`config.mk`:
```
export PLATFORM = ihp-sg13g2
export DESIGN_NAME = cp0_flat
export DESIGN_NICKNAME = d
export VERILOG_FILES = /design/src/rtl/cp0_pkg.sv /design/src/rtl/cp0_if.sv /design/src/rtl/cp0_sync.sv /design/src/rtl/cp0.sv /design/src/flat_wrapper.sv
export SDC_FILE = /design/constraint.sdc
export NUM_CORES = 1
export LEC_CHECK = 0
export BUFFER_PORTS_ARGS = -buffer_cell sg13g2_buf_2
export CAP_MARGIN = 15
export CORE_MARGIN = 18
export CORE_UTILIZATION = 50
export CTS_CLUSTER_SIZE = 5
export DETAILED_ROUTE_END_ITERATION = 8
export HOLD_SLACK_MARGIN = 0.02
export PLACE_DENSITY_LB_ADDON = 0.25
export SYNTH_ARGS = -nofsm -noshare
export SYNTH_HDL_FRONTEND = slang
export SYNTH_SLANG_ARGS = --single-unit
```
`constraint.sdc`:
```
create_clock -name clk -period 1.48 [get_ports clk]
set_input_delay 0.074 -clock clk [delete_from_list [all_inputs] [get_ports clk]]
set_output_delay 0.074 -clock clk [all_outputs]
set_load 0.02 [all_outputs]
```
`src/rtl/cp0_pkg.sv`:
```
// Shared CP0 definitions: register numbers, SR/Cause field positions,
// the processor ID constant and the number of hardware interrupt lines.
package cp0_pkg;

  localparam logic [3:0] REG_SR    = 4'd12;
  localparam logic [3:0] REG_CAUSE = 4'd13;
  localparam logic [3:0] REG_EPC   = 4'd14;
  localparam logic [3:0] REG_PRID  = 4'd15;

  localparam int N_INT   = 6;
  localparam int IM_LSB  = 10;
  localparam int IM_MSB  = IM_LSB + N_INT - 1;
  localparam int IP_LSB  = 10;
  localparam int IP_MSB  = IP_LSB + N_INT - 1;
  localparam int EXL_BIT = 1;
  localparam int IE_BIT  = 0;

  localparam logic [31:0] PRID_VAL = 32'h4A55_0001;

  function automatic logic [31:0] pack_sr(input logic [N_INT-1:0] im,
                                          input logic exl,
                                          input logic ie);
    logic [31:0] r;
    r = 32'h0;
    r[IM_MSB:IM_LSB] = im;
    r[EXL_BIT]       = exl;
    r[IE_BIT]        = ie;
    return r;
  endfunction

  function automatic logic [31:0] pack_cause(input logic [N_INT-1:0] ip);
    logic [31:0] r;
    r = 32'h0;
    r[IP_MSB:IP_LSB] = ip;
    return r;
  endfunction

endpackage

```
`src/rtl/cp0_if.sv`:
```
// CP0 access bundle: mfc0/mtc0 register port, exception controls from the
// controller FSM, and the interrupt/EPC outputs back to the core.
interface cp0_if;
  import cp0_pkg::*;

  logic [3:0]       sel;
  logic             wen;
  logic [31:0]      din;
  logic [31:0]      dout;
  logic [31:0]      pc_in;
  logic [N_INT-1:0] hwint;
  logic             exlset;
  logic             exlclr;
  logic             epcwr;
  logic             int_req;
  logic [31:0]      epc_out;

  modport master (
    output sel, wen, din, pc_in, hwint, exlset, exlclr, epcwr,
    input  dout, int_req, epc_out
  );

  modport slave (
    input  sel, wen, din, pc_in, hwint, exlset, exlclr, epcwr,
    output dout, int_req, epc_out
  );

endinterface

```
`src/rtl/cp0_sync.sv`:
```
// Two-flop synchronizer with asynchronous active-high reset; q is the
// second stage.
module cp0_sync #(
  parameter int WIDTH = 1
) (
  input  logic             clk,
  input  logic             rst,
  input  logic [WIDTH-1:0] d,
  output logic [WIDTH-1:0] q
);

  logic [WIDTH-1:0] s1_d, s1_q;
  logic [WIDTH-1:0] s2_d, s2_q;

  always_comb begin
    s1_d = d;
    s2_d = s1_q;
  end

  always_ff @(posedge clk or posedge rst) begin
    if (rst) begin
      s1_q <= '0;
      s2_q <= '0;
    end else begin
      s1_q <= s1_d;
      s2_q <= s2_d;
    end
  end

  assign q = s2_q;

endmodule

```
`src/rtl/cp0.sv`:
```
// Coprocessor 0: SR/Cause/EPC/PrID registers, synchronized interrupt
// pending bits and a registered-source interrupt request.
module cp0
  import cp0_pkg::*;
(
  input  logic  clk,
  input  logic  rst,
  cp0_if.slave  bus
);

  logic [N_INT-1:0] im_d, im_q;
  logic             exl_d, exl_q;
  logic             ie_d, ie_q;
  logic [29:0]      epc_d, epc_q;
  logic [N_INT-1:0] ip;
  logic [31:0]      epc_full;
  logic [31:0]      dout_c;

  cp0_sync #(.WIDTH(N_INT)) u_sync (
    .clk (clk),
    .rst (rst),
    .d   (bus.hwint),
    .q   (ip)
  );

  // Later assignments take priority: exlset over exlclr over the mtc0 EXL bit,
  // and epcwr over the mtc0 EPC write.
  always_comb begin
    im_d  = im_q;
    exl_d = exl_q;
    ie_d  = ie_q;
    epc_d = epc_q;
    if (bus.wen && bus.sel == REG_SR) begin
      im_d  = bus.din[IM_MSB:IM_LSB];
      exl_d = bus.din[EXL_BIT];
      ie_d  = bus.din[IE_BIT];
    end
    if (bus.exlclr) exl_d = 1'b0;
    if (bus.exlset) exl_d = 1'b1;
    if (bus.wen && bus.sel == REG_EPC) epc_d = bus.din[31:2];
    if (bus.epcwr) epc_d = bus.pc_in[31:2];
  end

  always_ff @(posedge clk or posedge rst) begin
    if (rst) begin
      im_q  <= '0;
      exl_q <= 1'b0;
      ie_q  <= 1'b0;
      epc_q <= '0;
    end else begin
      im_q  <= im_d;
      exl_q <= exl_d;
      ie_q  <= ie_d;
      epc_q <= epc_d;
    end
  end

  assign epc_full = {epc_q, 2'b00};

  always_comb begin
    dout_c = 32'h0;
    case (bus.sel)
      REG_SR:    dout_c = pack_sr(im_q, exl_q, ie_q);
      REG_CAUSE: dout_c = pack_cause(ip);
      REG_EPC:   dout_c = epc_full;
      REG_PRID:  dout_c = PRID_VAL;
      default:   dout_c = 32'h0;
    endcase
  end

  // Only flop outputs feed int_req, so async reset drops it with no clock.
  assign bus.int_req = (|(ip & im_q)) & ie_q & ~exl_q;
  assign bus.dout    = dout_c;
  assign bus.epc_out = epc_full;

endmodule

```
`src/flat_wrapper.sv`:
```
// flat-port wrapper written by rule: the top's interface ports become plain ports
module cp0_flat import cp0_pkg::*;
  (clk, rst, bus_sel, bus_wen, bus_din, bus_pc_in, bus_hwint, bus_exlset, bus_exlclr, bus_epcwr, bus_dout, bus_int_req, bus_epc_out);
  cp0_if bus_i ();
  input  logic clk;
  input  logic rst;
  input wire logic [$bits(bus_i.sel)-1:0] bus_sel;
  input wire logic [$bits(bus_i.wen)-1:0] bus_wen;
  input wire logic [$bits(bus_i.din)-1:0] bus_din;
  input wire logic [$bits(bus_i.pc_in)-1:0] bus_pc_in;
  input wire logic [$bits(bus_i.hwint)-1:0] bus_hwint;
  input wire logic [$bits(bus_i.exlset)-1:0] bus_exlset;
  input wire logic [$bits(bus_i.exlclr)-1:0] bus_exlclr;
  input wire logic [$bits(bus_i.epcwr)-1:0] bus_epcwr;
  output wire logic [$bits(bus_i.dout)-1:0] bus_dout;
  output wire logic [$bits(bus_i.int_req)-1:0] bus_int_req;
  output wire logic [$bits(bus_i.epc_out)-1:0] bus_epc_out;
  assign bus_i.sel = bus_sel;
  assign bus_i.wen = bus_wen;
  assign bus_i.din = bus_din;
  assign bus_i.pc_in = bus_pc_in;
  assign bus_i.hwint = bus_hwint;
  assign bus_i.exlset = bus_exlset;
  assign bus_i.exlclr = bus_exlclr;
  assign bus_i.epcwr = bus_epcwr;
  assign bus_dout = bus_i.dout;
  assign bus_int_req = bus_i.int_req;
  assign bus_epc_out = bus_i.epc_out;
  cp0 u_core (.clk(clk), .rst(rst), .bus(bus_i));
endmodule
```
# Word-level counts from Yosys, hierarchy flattened
# Index checks and enable logic that the tools add are counted.
# word_totals
register_bits	50
input_bits	80
out_inout_bits	65
word_cells	25
# op_classes
n_eq_ne	4
muxes	6
bitwise_logic	4
n_reduce_logical	5
# ops
cell	count
32-bit one-hot mux with 4 select lines	1
30-bit two-way mux	2
4-bit equality test (second input constant)	4
6-bit bitwise AND	1
6-bit OR reduction	1
1-bit two-way mux	3
3-bit nonzero test	1
1-bit bitwise AND	2
1-bit logical AND	2
2-bit nonzero test	1
1-bit inverter	1

# Longest topological paths before layout
# Gate-level depths: netlist of run 1.
# depth
depth_word	5
depth_mapped	5
mapped_depth_nobuf	3

# Hierarchy
# Synthesis of run 1 repeated with hierarchy kept, for this count alone.
# hier_totals
cells_unflattened	352
area_unflattened_um2	5443.5
# by_module_without_submodules
module	n_inst	cells_per_inst	area_per_inst_um2	seq_area_each_um2
cp0	1	339	4848.4	1861.6
cp0_sync	1	13	595.1	587.9

# Least setup slack after synthesis of run 1
# Ideal clock, no wire load.
# synth_path
path_type	in2reg
startpoint	input port bus_sel[0]
endpoint	register u_core.im_q[3]
setup_ns	0.122
arrival_time_ns	0.716
required_time_ns	1.358
path_slack_ns	0.643
cell_stages	4
n_path_buf	1
cell_sequence	nand3b_1 buf_2 nor3_2 mux2_1
# synth_between
elab_chain_len	2
# synth_lines
item	line_no	text
from (decl)	flat_wrapper.sv:7	input wire logic [$bits(bus_i.sel)-1:0] bus_sel;
4-bit equality test	cp0.sv:33	if (bus.wen && bus.sel == REG_SR) begin
1-bit logical AND	cp0.sv:33	
to (signal assigned)	cp0.sv:51	im_q <= im_d;
to (decl)	cp0.sv:11	logic [N_INT-1:0] im_d, im_q;
# No other way between the ends.
# A chain may end at the register's enable or synchronous reset.

# Worst setup path after layout of run 1
# layout_path
startpoint	input port bus_sel[0]
endpoint	output port bus_dout[3]
# layout_between
elab_chain_len	2
elab_cells_between_ends	5
cone_classes	eq/ne: 4; mux: 1
# layout_lines
item	line_no	text
4-bit equality test	cp0.sv:62	case (bus.sel)
32-bit one-hot mux with 4 select lines *	cp0.sv:62	
to (decl)	flat_wrapper.sv:15	output wire logic [$bits(bus_i.dout)-1:0] bus_dout;
# Mark *: on every way between the ends. The rest lies on a longest branch, timed or not.

==> reports/qor.csv, run 1 <==
metric;value;unit
status;completed;
grt_first_pass_wirelength;22200;um
ys_seq_elements;50;
clk_pin_slew;0.05;ns
path_common_cell;buf_2;
setup_violations;0;
worstMarginPinSlew;0.386;ns
critPathMaxFanout;8;
first_iter_violations;231;
ff_latch_area;0.00245;mm2
io_pins;145;
drc;0;
finalNetCount;628;
dp.cells;522;
finalClockSkew;0.00404;ns
dpl.hpwl;11700;um
crit_chain;buf_2, nand3b_1, nor2_2, buf_2, and2_1, buf_2;
grt_pass1_vias;3225;
grt_overflow;0;
clk_latency;0.24;ns
crit_start;bus_sel[0];
cp_num_buf_inv;3;
n_tap_cell;0;
fin_crit;1.10;ns
die_h;141;um
ant_nets;0;
cp_top_family;simple AND/OR/NAND/NOR gates;
worstPathRequired;1.41;ns
die_w;141;um
cp_num_cells;6;
worstSetupPathType;in -> out;
synthCells;350;
finalMaxSlewViolations;0;
netSwitchingFraction;0.222;
grt.total_usage;0.101;
arrival;1.02;ns
multi_input_area;0.00269;mm2
fmax;911;MHz
clkPwrFrac;0.170;
r2r_slack;0.83;ns
postSynthAreaPerCell;15.6;um2
cts_sinks;50;
p_seq_frac;0.631;
cts_setup_buffers;0;
slew_headroom;0.846;
fin_setup_tns;0;ns
end_kind;output pin;
drt-wirelength-per-cell;26.7;um
portBuffers;140;
synth_area_leaders;dfrbpq_1, a22oi_1, nand3b_1, or3_1, nand3_1;
cellInternalPower;2.54;mW
area_delta_synth_final;35.1;%
initial_utilization;0.515;
timing.rr.start;u_core.epc_q[12];
diodes;0;
rsz0062_at_grt;false;
reg2reg_to;u_core.epc_q[12];
vias_per_cell;5.81;
drt_wl_total;14700;um
root_buffer;buf_4;
yosysMostFrequentCell;dfrbpq_1;
min_path_type;in -> reg;
worstRegToRegCells;3;
die_area;0.0198;mm2
p_leak;243;nW
ir_drop;4.29;mV
vias;3209;
cts_tree;done;
crit_slowest_cell;nor2_2;
max_stage_delay;0.24;ns
yosys.area.top_type;dfrbpq_1;
drt-pass1-iter-count;4;
synth_top_area_frac;0.447;
cts.repair.resized;0;
antenna_found_initial;0;
drive_gt1_frac;0.283;
grt_max_degree;9;
power_density;441;mW/mm2
numCtsBuffers;9;
num_rows;27;
ctsHoldBuffers;8;
syn-cell-area;0.00548;mm2
cp-endpoint;bus_dout[3];
yosys-top-cells-count;dfrbpq_1, a22oi_1, nand3_1;
power_switching;0.724;mW
gp_congestion;0.553;
hold_viol_final;0;
period_share;0.742;
fill_cells;568;
ys_types;24;
ys_seq_area_frac;0.447;
cts_max_level;3;
maxCapViolations;0;
synthFlopType;dfrbpq_1;
core_area;0.0106;mm2
comb_power_share;0.198;
yosysWarnings;1;
fanout_violations;0;
critPathLaunchType;input pin;
cts_buffer_depth;2;
fin_cells;552;
[sequential cells by signal, summed over array words and instances (netlist names)]
signal              count
u_core.u_sync.s1_q      6
u_core.u_sync.q         6
u_core.im_q             6
u_core.ie_q             1
u_core.exl_q            1
u_core.epc_q           30
[worst register-to-register path: cells and delay by family, from the launching register on]
| family | cells | stage delay [ns] |
|---|---|---|
| compound gates | 1 | 0.09 |
| flops | 1 | 0.22 |
| simple gates | 2 | 0.22 |
[stage by stage]
stage / hold WS [ns] / setup WS (ns) / util / power, mW / cell area [um2]
2_1_floorplan: 0.106 / 0.324 / - / 2.43 / 5480
3_3_place_gp: 0.165 / 0.359 / 0.658 / 2.68 / 6990
3_5_place_dp: 0.166 / 0.321 / 0.658 / 2.70 / 6990
4_1_cts: 0.0200 / 0.365 / 0.685 / 3.27 / 7280
5_1_grt: 0.0212 / 0.306 / 0.696 / 3.40 / 7400
6_report: 0.0498 / 0.383 / 0.696 / 3.26 / 7400
[layout make-up]
cell class	count	share of cell area
Multi-Input combinational cell	251	0.363
Sequential cell	50	0.331
Timing Repair Buffer	220	0.271
Clock buffer	9	0.0177
Inverter	14	0.0103
Clock inverter	6	0.00441
Tie cell	2	0.00196
[worst min path at each step]
stage                             to  cells past startpoint         start
2_1_floorplan  u_core.u_sync.s1_q[0]                      0  bus_hwint[0]
3_3_place_gp   u_core.u_sync.s1_q[5]                      1  bus_hwint[5]
3_5_place_dp   u_core.u_sync.s1_q[3]                      1  bus_hwint[3]
4_1_cts               u_core.im_q[4]                      2   bus_din[14]
5_1_grt              u_core.epc_q[0]                      3  bus_pc_in[2]
6_report              u_core.im_q[1]                      2   bus_din[11]
[routing by layer]
metal | routed length, um | part of all wire | track usage | up-vias
Metal1 | - | - | - | 1689
Metal2 | 8040 | 0.55 | 0.268 | 1455
Metal3 | 6400 | 0.43 | 0.151 | 65
Metal4 | 296 | 0.020 | 0 | 0
Metal5 | 0 | 0 | 0 | -
[power groups by stage]
| stage | registers (mW) | clock network (mW) | logic [mW] |
|---|---|---|---|
| detailed placement | 2.08 | 0 | 0.620 |
| floorplan | 2.12 | 0 | 0.310 |
| global route | 2.07 | 0.623 | 0.702 |
| global placement | 2.08 | 0 | 0.605 |
| finish | 2.06 | 0.556 | 0.647 |
| CTS | 2.06 | 0.570 | 0.636 |
[cell families (layout without fill, tap and decap cells)]
logic type             after synthesis  in the layout  synth area share
and+or+nand+nor                    160            160             0.306
buffers and inverters               48            249            0.0607
other                                1              2           0.00133
AOI/OAI and AO/OA                   78             78             0.142
DFF                                 50             50             0.447
muxes                               13             13            0.0431
[layout by cell type (no fill, tap or decap)]
| master | n |
|---|---|
| nand4_1 | 1 |
| a21oi_1 | 8 |
| nor3_2 | 1 |
| nor2_1 | 6 |
| buf_1 | 61 |
| nand3_1 | 33 |
| nor2_2 | 2 |
| tielo | 2 |
| inv_1 | 20 |
| nand3b_1 | 26 |
| and3_1 | 1 |
| or4_1 | 7 |
| buf_8 | 1 |
| nor2b_1 | 32 |
| nor3_1 | 1 |
| dlygate4sd3_1 | 15 |
| or3_1 | 24 |
| mux2_1 | 13 |
| buf_4 | 9 |
| or2_1 | 1 |
| buf_2 | 143 |
| and2_1 | 17 |
| nand2b_1 | 6 |
| a22oi_1 | 39 |
| o21ai_1 | 31 |
| nand2_1 | 2 |
| dfrbpq_1 | 50 |
Note: power is estimated with default switching activity, not from simulation.
==> run 2, diff against run 1 <==
--- a/config.mk
+++ b/config.mk
@@ -8,7 +8,7 @@
 export BUFFER_PORTS_ARGS = -buffer_cell sg13g2_buf_2
 export CAP_MARGIN = 15
 export CORE_MARGIN = 18
-export CORE_UTILIZATION = 50
+export CORE_UTILIZATION = 45
 export CTS_CLUSTER_SIZE = 5
 export DETAILED_ROUTE_END_ITERATION = 8
 export HOLD_SLACK_MARGIN = 0.02
==> constraint.sdc (replaced) <==
create_clock -name clk -period 1 [get_ports clk]
set_input_delay 0.05 -clock clk [delete_from_list [all_inputs] [get_ports clk]]
set_output_delay 0.05 -clock clk [all_outputs]
set_load 0.02 [all_outputs]
==> reports/qor.csv, run 2 (synthesis gave the netlist of run 1 again) <==
metric;value;unit;change
status;completed;;unchanged
post-place-ws;0.0457;ns;was 0.321 ns
drt-pass1-iter-count;4;;unchanged
r2r_slack;0.36;ns;was 0.83 ns
timing.hold.ws;0.0374;ns;was 0.0498 ns
cts_max_level;3;;unchanged
dp.cells;526;;was 522
die_h;146;um;was 141 um
initial_utilization;0.471;;was 0.515
final_cell_mix;buf_2, buf_1, dfrbpq_1, a22oi_1, nand3_1;;unchanged
period_share;0.909;;
n_tap_cell;0;;unchanged
root_buffer;buf_4;;unchanged
power_density;624;mW/mm2;was 441 mW/mm2
grt_overflow;0;;unchanged
worstRegToRegCells;3;;unchanged
first_iter_violations;231;;unchanged
fmax;1100;MHz;
finalClockSkew;0.00111;ns;was 0.00404 ns
reg2reg_to;u_core.epc_q[8];;was u_core.epc_q[12]
netSwitchingFraction;0.220;;was 0.222
dpl.hpwl;11800;um;was 11700 um
grt_max_degree;9;;unchanged
max_stage_delay;0.21;ns;was 0.24 ns
hold_viol_final;0;;unchanged
drt-wirelength-per-cell;26.1;um;was 26.7 um
cp-endpoint;bus_dout[15];;was bus_dout[3]
clkPwrFrac;0.166;;was 0.170
ir_drop;9.45;mV;was 4.29 mV
drive_gt1_frac;0.311;;was 0.283
drc;0;;unchanged
setup_violations;0;;unchanged
clk_latency;0.23;ns;was 0.24 ns
p_leak;295;nW;was 243 nW
diodes;0;;unchanged
fin_setup_tns;0;ns;unchanged
largest_register_ffs;30;;unchanged
critPathLaunchType;register;;was input pin
critPathMaxFanout;3;;was 8
grt_pass1_vias;3273;;was 3225
core_area;0.0116;mm2;was 0.0106 mm2
min_path_type;in -> reg;;unchanged
cellInternalPower;3.81;mW;was 2.54 mW
ant_nets;0;;unchanged
fin_crit;0.909;ns;
crit_chain;mux2_1, a22oi_1, nor2_1, buf_2;;was buf_2, nand3b_1, nor2_2, buf_2, and2_1, buf_2
arrival;0.86;ns;was 1.02 ns
drt_wl_total;15000;um;was 14700 um
power_switching;1.07;mW;was 0.724 mW
vias_per_cell;5.74;;was 5.81
die_w;146;um;was 141 um
numCtsBuffers;9;;unchanged
final_core_util;0.673;;was 0.696
comb_power_share;0.209;;was 0.198
grt.total_usage;0.0932;;was 0.101
maxCapViolations;0;;unchanged
cts_sinks;50;;unchanged
slew_headroom;0.900;;was 0.846
crit_start;u_core.im_q[5];;was bus_sel[0]
end_kind;output pin;;unchanged
fanout_violations;0;;unchanged
p_seq_frac;0.625;;was 0.631
area_delta_synth_final;43.0;%;was 35.1%
io_pins;145;;unchanged
worstSetupPathType;reg -> out;;was in -> out
cts_tree;done;;unchanged
crit_slowest_cell;dfrbpq_1;;was nor2_2
timing.rr.start;u_core.epc_q[8];;was u_core.epc_q[12]
rsz0062_at_grt;false;;unchanged
fin_cells;575;;was 552
cts_buffer_depth;2;;unchanged
vias;3301;;was 3209
die_area;0.0214;mm2;was 0.0198 mm2
worstPathRequired;0.95;ns;was 1.41 ns
clk_pin_slew;0.05;ns;about the same
worstMarginPinSlew;0.251;ns;was 0.386 ns
finalNetCount;651;;was 628
num_rows;28;;was 27
finalMaxSlewViolations;0;;unchanged
fin_ws;0.0914;ns;was 0.383 ns
gp_congestion;0.536;;was 0.553
holdPathStages;3;;was 2
antenna_found_initial;0;;unchanged
regMostFlops;u_core.epc_q;;unchanged
portBuffers;140;;unchanged
final_common_cell;buf_2;;unchanged
grt_first_pass_wirelength;22600;um;was 22200 um
fill_cells;577;;was 568
## run 2: cell count changes in the layout (fill, tap and decap cells not counted), moves of 4 or more
cell           before  now
dlygate4sd3_1      15   29
buf_8               1    6
buf_1              61   50
buf_2             143  154
buf_4               9   13
## run 2: routing by layer
layer,up-vias,global-route usage,routed length (um)
Metal1,1743,-,-
Metal2,1485,0.246,8330
Metal3,73,0.136,6200
Metal4,0,0.00433,461
Metal5,-,0,0
## run 2: power by group through the flow
stage | registers, mW | clock network (mW) | logic (mW)
after floorplan | 3.13 | 0 | 0.459
after global routing | 3.08 | 0.919 | 1.10
after CTS | 3.05 | 0.832 | 0.984
after global placement | 3.08 | 0 | 0.916
after detailed placement | 3.09 | 0 | 0.937
final | 3.06 | 0.810 | 1.02
## run 2: worst max-delay path, delay by kind of cell, from the launching register on
kind	cells	cell delay, ns
muxes	1	0.11
AOI/OAI and AO/OA	1	0.08
and+or+nand+nor	1	0.10
buffers and inverters	1	0.12
DFF	1	0.21
## run 2: worst min-delay path by stage
stage	slack, ns	to	from
6_report	0.04	u_core.epc_q[16]	bus_pc_in[18]
5_1_grt	0.02	u_core.epc_q[29]	bus_pc_in[31]
4_1_cts	0.02	u_core.epc_q[3]	bus_pc_in[5]
3_5_place_dp	0.14	u_core.u_sync.s1_q[4]	bus_hwint[4]
3_3_place_gp	0.14	u_core.u_sync.s1_q[0]	bus_hwint[0]
2_1_floorplan	0.08	u_core.u_sync.s1_q[0]	bus_hwint[0]
## run 2: cell type report
class | instances | area [um2] | share of cell area
Clock buffer | 9 | 131 | 0.0167
Multi-Input combinational cell | 251 | 2690 | 0.343
Clock inverter | 6 | 32.7 | 0.00417
Sequential cell | 50 | 2450 | 0.313
Tie cell | 2 | 14.5 | 0.00185
Inverter | 14 | 78.0 | 0.00997
Timing Repair Buffer | 243 | 2430 | 0.311
## run 2: repair_timing
action	4_1_cts	5_1_grt
endpoints found under the hold margin	18	11
resized for setup	0	5
setup buffers	0	5
endpoints found under the setup margin	0	14
hold buffers	18	11
## run 2: through the flow
stage	power (mW)	cell area, um2
floorplan	3.59	5480
global placement	3.99	7140
detailed placement	4.02	7140
CTS	4.87	7590
global route	5.10	7830
finish	4.89	7830
==> run 3, diff against run 2 <==
--- a/config.mk
+++ b/config.mk
@@ -15,4 +15,5 @@
 export PLACE_DENSITY_LB_ADDON = 0.25
 export SYNTH_ARGS = -nofsm -noshare
 export SYNTH_HDL_FRONTEND = slang
+export SYNTH_HIERARCHICAL = 1
 export SYNTH_SLANG_ARGS = --single-unit
==> reports/qor.csv, run 3 <==
metric;value;unit;change
synth-compound-area-share;0.143;;was 0.142
diodes;0;;unchanged
fin_ws;0.0971;ns;was 0.0914 ns
holdPathStages;3;;unchanged
synthFlopType;dfrbpq_1;;unchanged
numCtsBuffers;9;;unchanged
min_path_type;in -> reg;;unchanged
ff_latch_area;0.00245;mm2;about the same
ir_drop;7.14;mV;was 9.45 mV
fanout_violations;0;;unchanged
finalNetCount;642;;was 651
hold_viol_final;0;;unchanged
grt_overflow;0;;unchanged
dpl.hpwl;11500;um;was 11800 um
maxCapViolations;0;;unchanged
synth_comb_area_leader;simple AND/OR/NAND/NOR gates;;unchanged
synth-simple-area-share;0.301;;was 0.306
root_buffer;buf_4;;unchanged
yosysMostFrequentCell;dfrbpq_1;;unchanged
setup_violations;0;;unchanged
postSynthAreaPerCell;15.5;um2;was 15.6 um2
power_density;636;mW/mm2;was 624 mW/mm2
drive_gt1_frac;0.311;;about the same
timing.hold.ws;0.0387;ns;was 0.0374 ns
drc;0;;unchanged
cts_buffer_depth;2;;unchanged
worstSetupPathType;reg -> out;;unchanged
die_area;0.0213;mm2;was 0.0214 mm2
worstRegToRegCells;3;;unchanged
n_tap_cell;0;;unchanged
arrival;0.85;ns;was 0.86 ns
num_rows;28;;unchanged
finalPower;4.83;mW;was 4.89 mW
grt_first_pass_wirelength;21600;um;was 22600 um
vias_per_cell;5.77;;was 5.74
grt_max_degree;9;;unchanged
synth_xor_area_frac;0;;unchanged
p_leak;301;nW;was 295 nW
ys_seq_area_frac;0.450;;was 0.447
regMostFlops;u_core/epc_q;;was u_core.epc_q
cts_setup_buffers;0;;unchanged
drt-pass1-iter-count;6;;was 4
post-place-ws;0.0446;ns;was 0.0457 ns
core_area;0.0116;mm2;about the same
io_pins;145;;unchanged
status;completed;;unchanged
grt_pass1_vias;3144;;was 3273
ant_nets;0;;unchanged
end_kind;output pin;;unchanged
dp.cells;533;;was 526
antenna_found_initial;0;;unchanged
yosys-top-cells-count;dfrbpq_1, a22oi_1, nand3_1, nor2b_1;;was dfrbpq_1, a22oi_1, nand3_1
grt.total_usage;0.0889;;was 0.0932
ys_seq_elements;50;;unchanged
finalMaxSlewViolations;0;;unchanged
yosys.area.top_type;dfrbpq_1;;unchanged
drt-wirelength-per-cell;25.5;um;was 26.1 um
synth.area.mux_share;0.0433;;was 0.0431
cts_max_level;3;;unchanged
drt_wl_total;14400;um;was 15000 um
fin_crit;0.903;ns;was 0.909 ns
gp_congestion;0.550;;was 0.536
synth_top_area_frac;0.450;;was 0.447
syn-cell-area;0.00545;mm2;was 0.00548 mm2
vias;3263;;was 3301
portBuffers;140;;unchanged
final_common_cell;buf_2;;unchanged
largest_register_ffs;30;;unchanged
ys_types;23;;was 24
period_share;0.903;;was 0.909
synth_area_leaders;dfrbpq_1, or4_1, a22oi_1, nand3_1, nor2b_1;;was dfrbpq_1, a22oi_1, nand3b_1, or3_1, nand3_1
yosysWarnings;5;;was 1
finalClockSkew;0.00623;ns;was 0.00111 ns
fin_setup_tns;0;ns;unchanged
fin_cells;566;;was 575
die_h;146;um;about the same
critPathMaxFanout;3;;unchanged
worstPathRequired;0.95;ns;about the same
fill_cells;606;;was 577
first_iter_violations;243;;was 231
clk_latency;0.23;ns;about the same
final_cell_mix;buf_2, buf_1, dfrbpq_1, a22oi_1;;was buf_2, buf_1, dfrbpq_1, a22oi_1, nand3_1
worstMarginPinSlew;0.220;ns;was 0.251 ns
initial_utilization;0.470;;was 0.471
area_delta_synth_final;39.4;%;was 43.0%
synthCells;352;;was 350
clk_pin_slew;0.05;ns;about the same
multi_input_area;0.00265;mm2;was 0.00269 mm2
cts_tree;done;;unchanged
cts_sinks;50;;unchanged
fmax;1110;MHz;was 1100 MHz
critPathLaunchType;register;;unchanged
die_w;146;um;about the same
slew_headroom;0.912;;was 0.900
rsz0062_at_grt;false;;unchanged
run 3: cell types whose count changed in the layout (fill, tap and decap cells not counted), sizes merged, moves of 2 or more:
cell,before,now
dlygate4sd3,29,18
nand2,2,4
nand3b,26,3
nand3,33,31
nand2b,6,30
nor3,2,4
or3,24,1
or4,7,30
run 3: final cells by class:
cell class / count / area share
multi-input cells: 253 / 0.350
flip-flops and latches: 50 / 0.323
repair buffers: 233 / 0.294
clock buffers: 9 / 0.0172
inverters: 13 / 0.00956
clock inverters: 6 / 0.00430
tie cells: 2 / 0.00191
run 3: power by group:
group / internal (mW) / switching (mW) / total [mW]
clock network: 0.350 / 0.439 / 0.789
logic: 0.499 / 0.488 / 0.988
registers: 2.94 / 0.114 / 3.05
total: 3.78 / 1.04 / 4.83
run 3: per-layer routing:
layer | vias up | routed length, um | global-route usage
Metal1 | 1720 | - | -
Metal2 | 1438 | 8110 | 0.242
Metal5 | - | 0 | 0
Metal3 | 105 | 5870 | 0.128
Metal4 | 0 | 436 | 0
run 3: path summary, 6_finish.rpt:
path	start	end	slack, ns
max	u_core/im_q[5]	bus_int_req	0.1
min	bus_pc_in[30]	u_core/epc_q[28]	0.04
max reg2reg	u_core/epc_q[13]	u_core/epc_q[13]	0.36
min reg2reg	u_core/u_sync/s1_q[3]	u_core/u_sync/q[3]	0.19
max in group asynchronous	rst	u_core/epc_q[24]	0.50
min in group asynchronous	rst	u_core/u_sync/s1_q[5]	0.07
run 3: worst max-delay path, stage by stage (launching register included):
cell and delay, ns:
dfrbpq_1 0.20, a22oi_1 0.10, nand3_1 0.12, and3_1 0.11, buf_2 0.09
run 3: cells by family (layout without fill, tap and decap cells):
| kind of cell | Yosys count | after routing |
|---|---|---|
| and+or+nand+nor | 162 | 162 |
| AOI/OAI and AO/OA | 78 | 78 |
| DFF | 50 | 50 |
| buffers and inverters | 48 | 261 |
| muxes | 13 | 13 |
| other | 1 | 2 |
run 3: timing repair:
item,4_1_cts,5_1_grt
hold buffers,13,5
resized for setup,0,3
endpoints found under the setup margin,0,9
hold endpoints to repair,13,5
run 3: through the flow:
step                utilization  cell area, um2
finish                    0.655            7590
global route              0.655            7590
CTS                       0.648            7500
detailed placement        0.615            7130
global placement          0.615            7130
floorplan                     -            5450
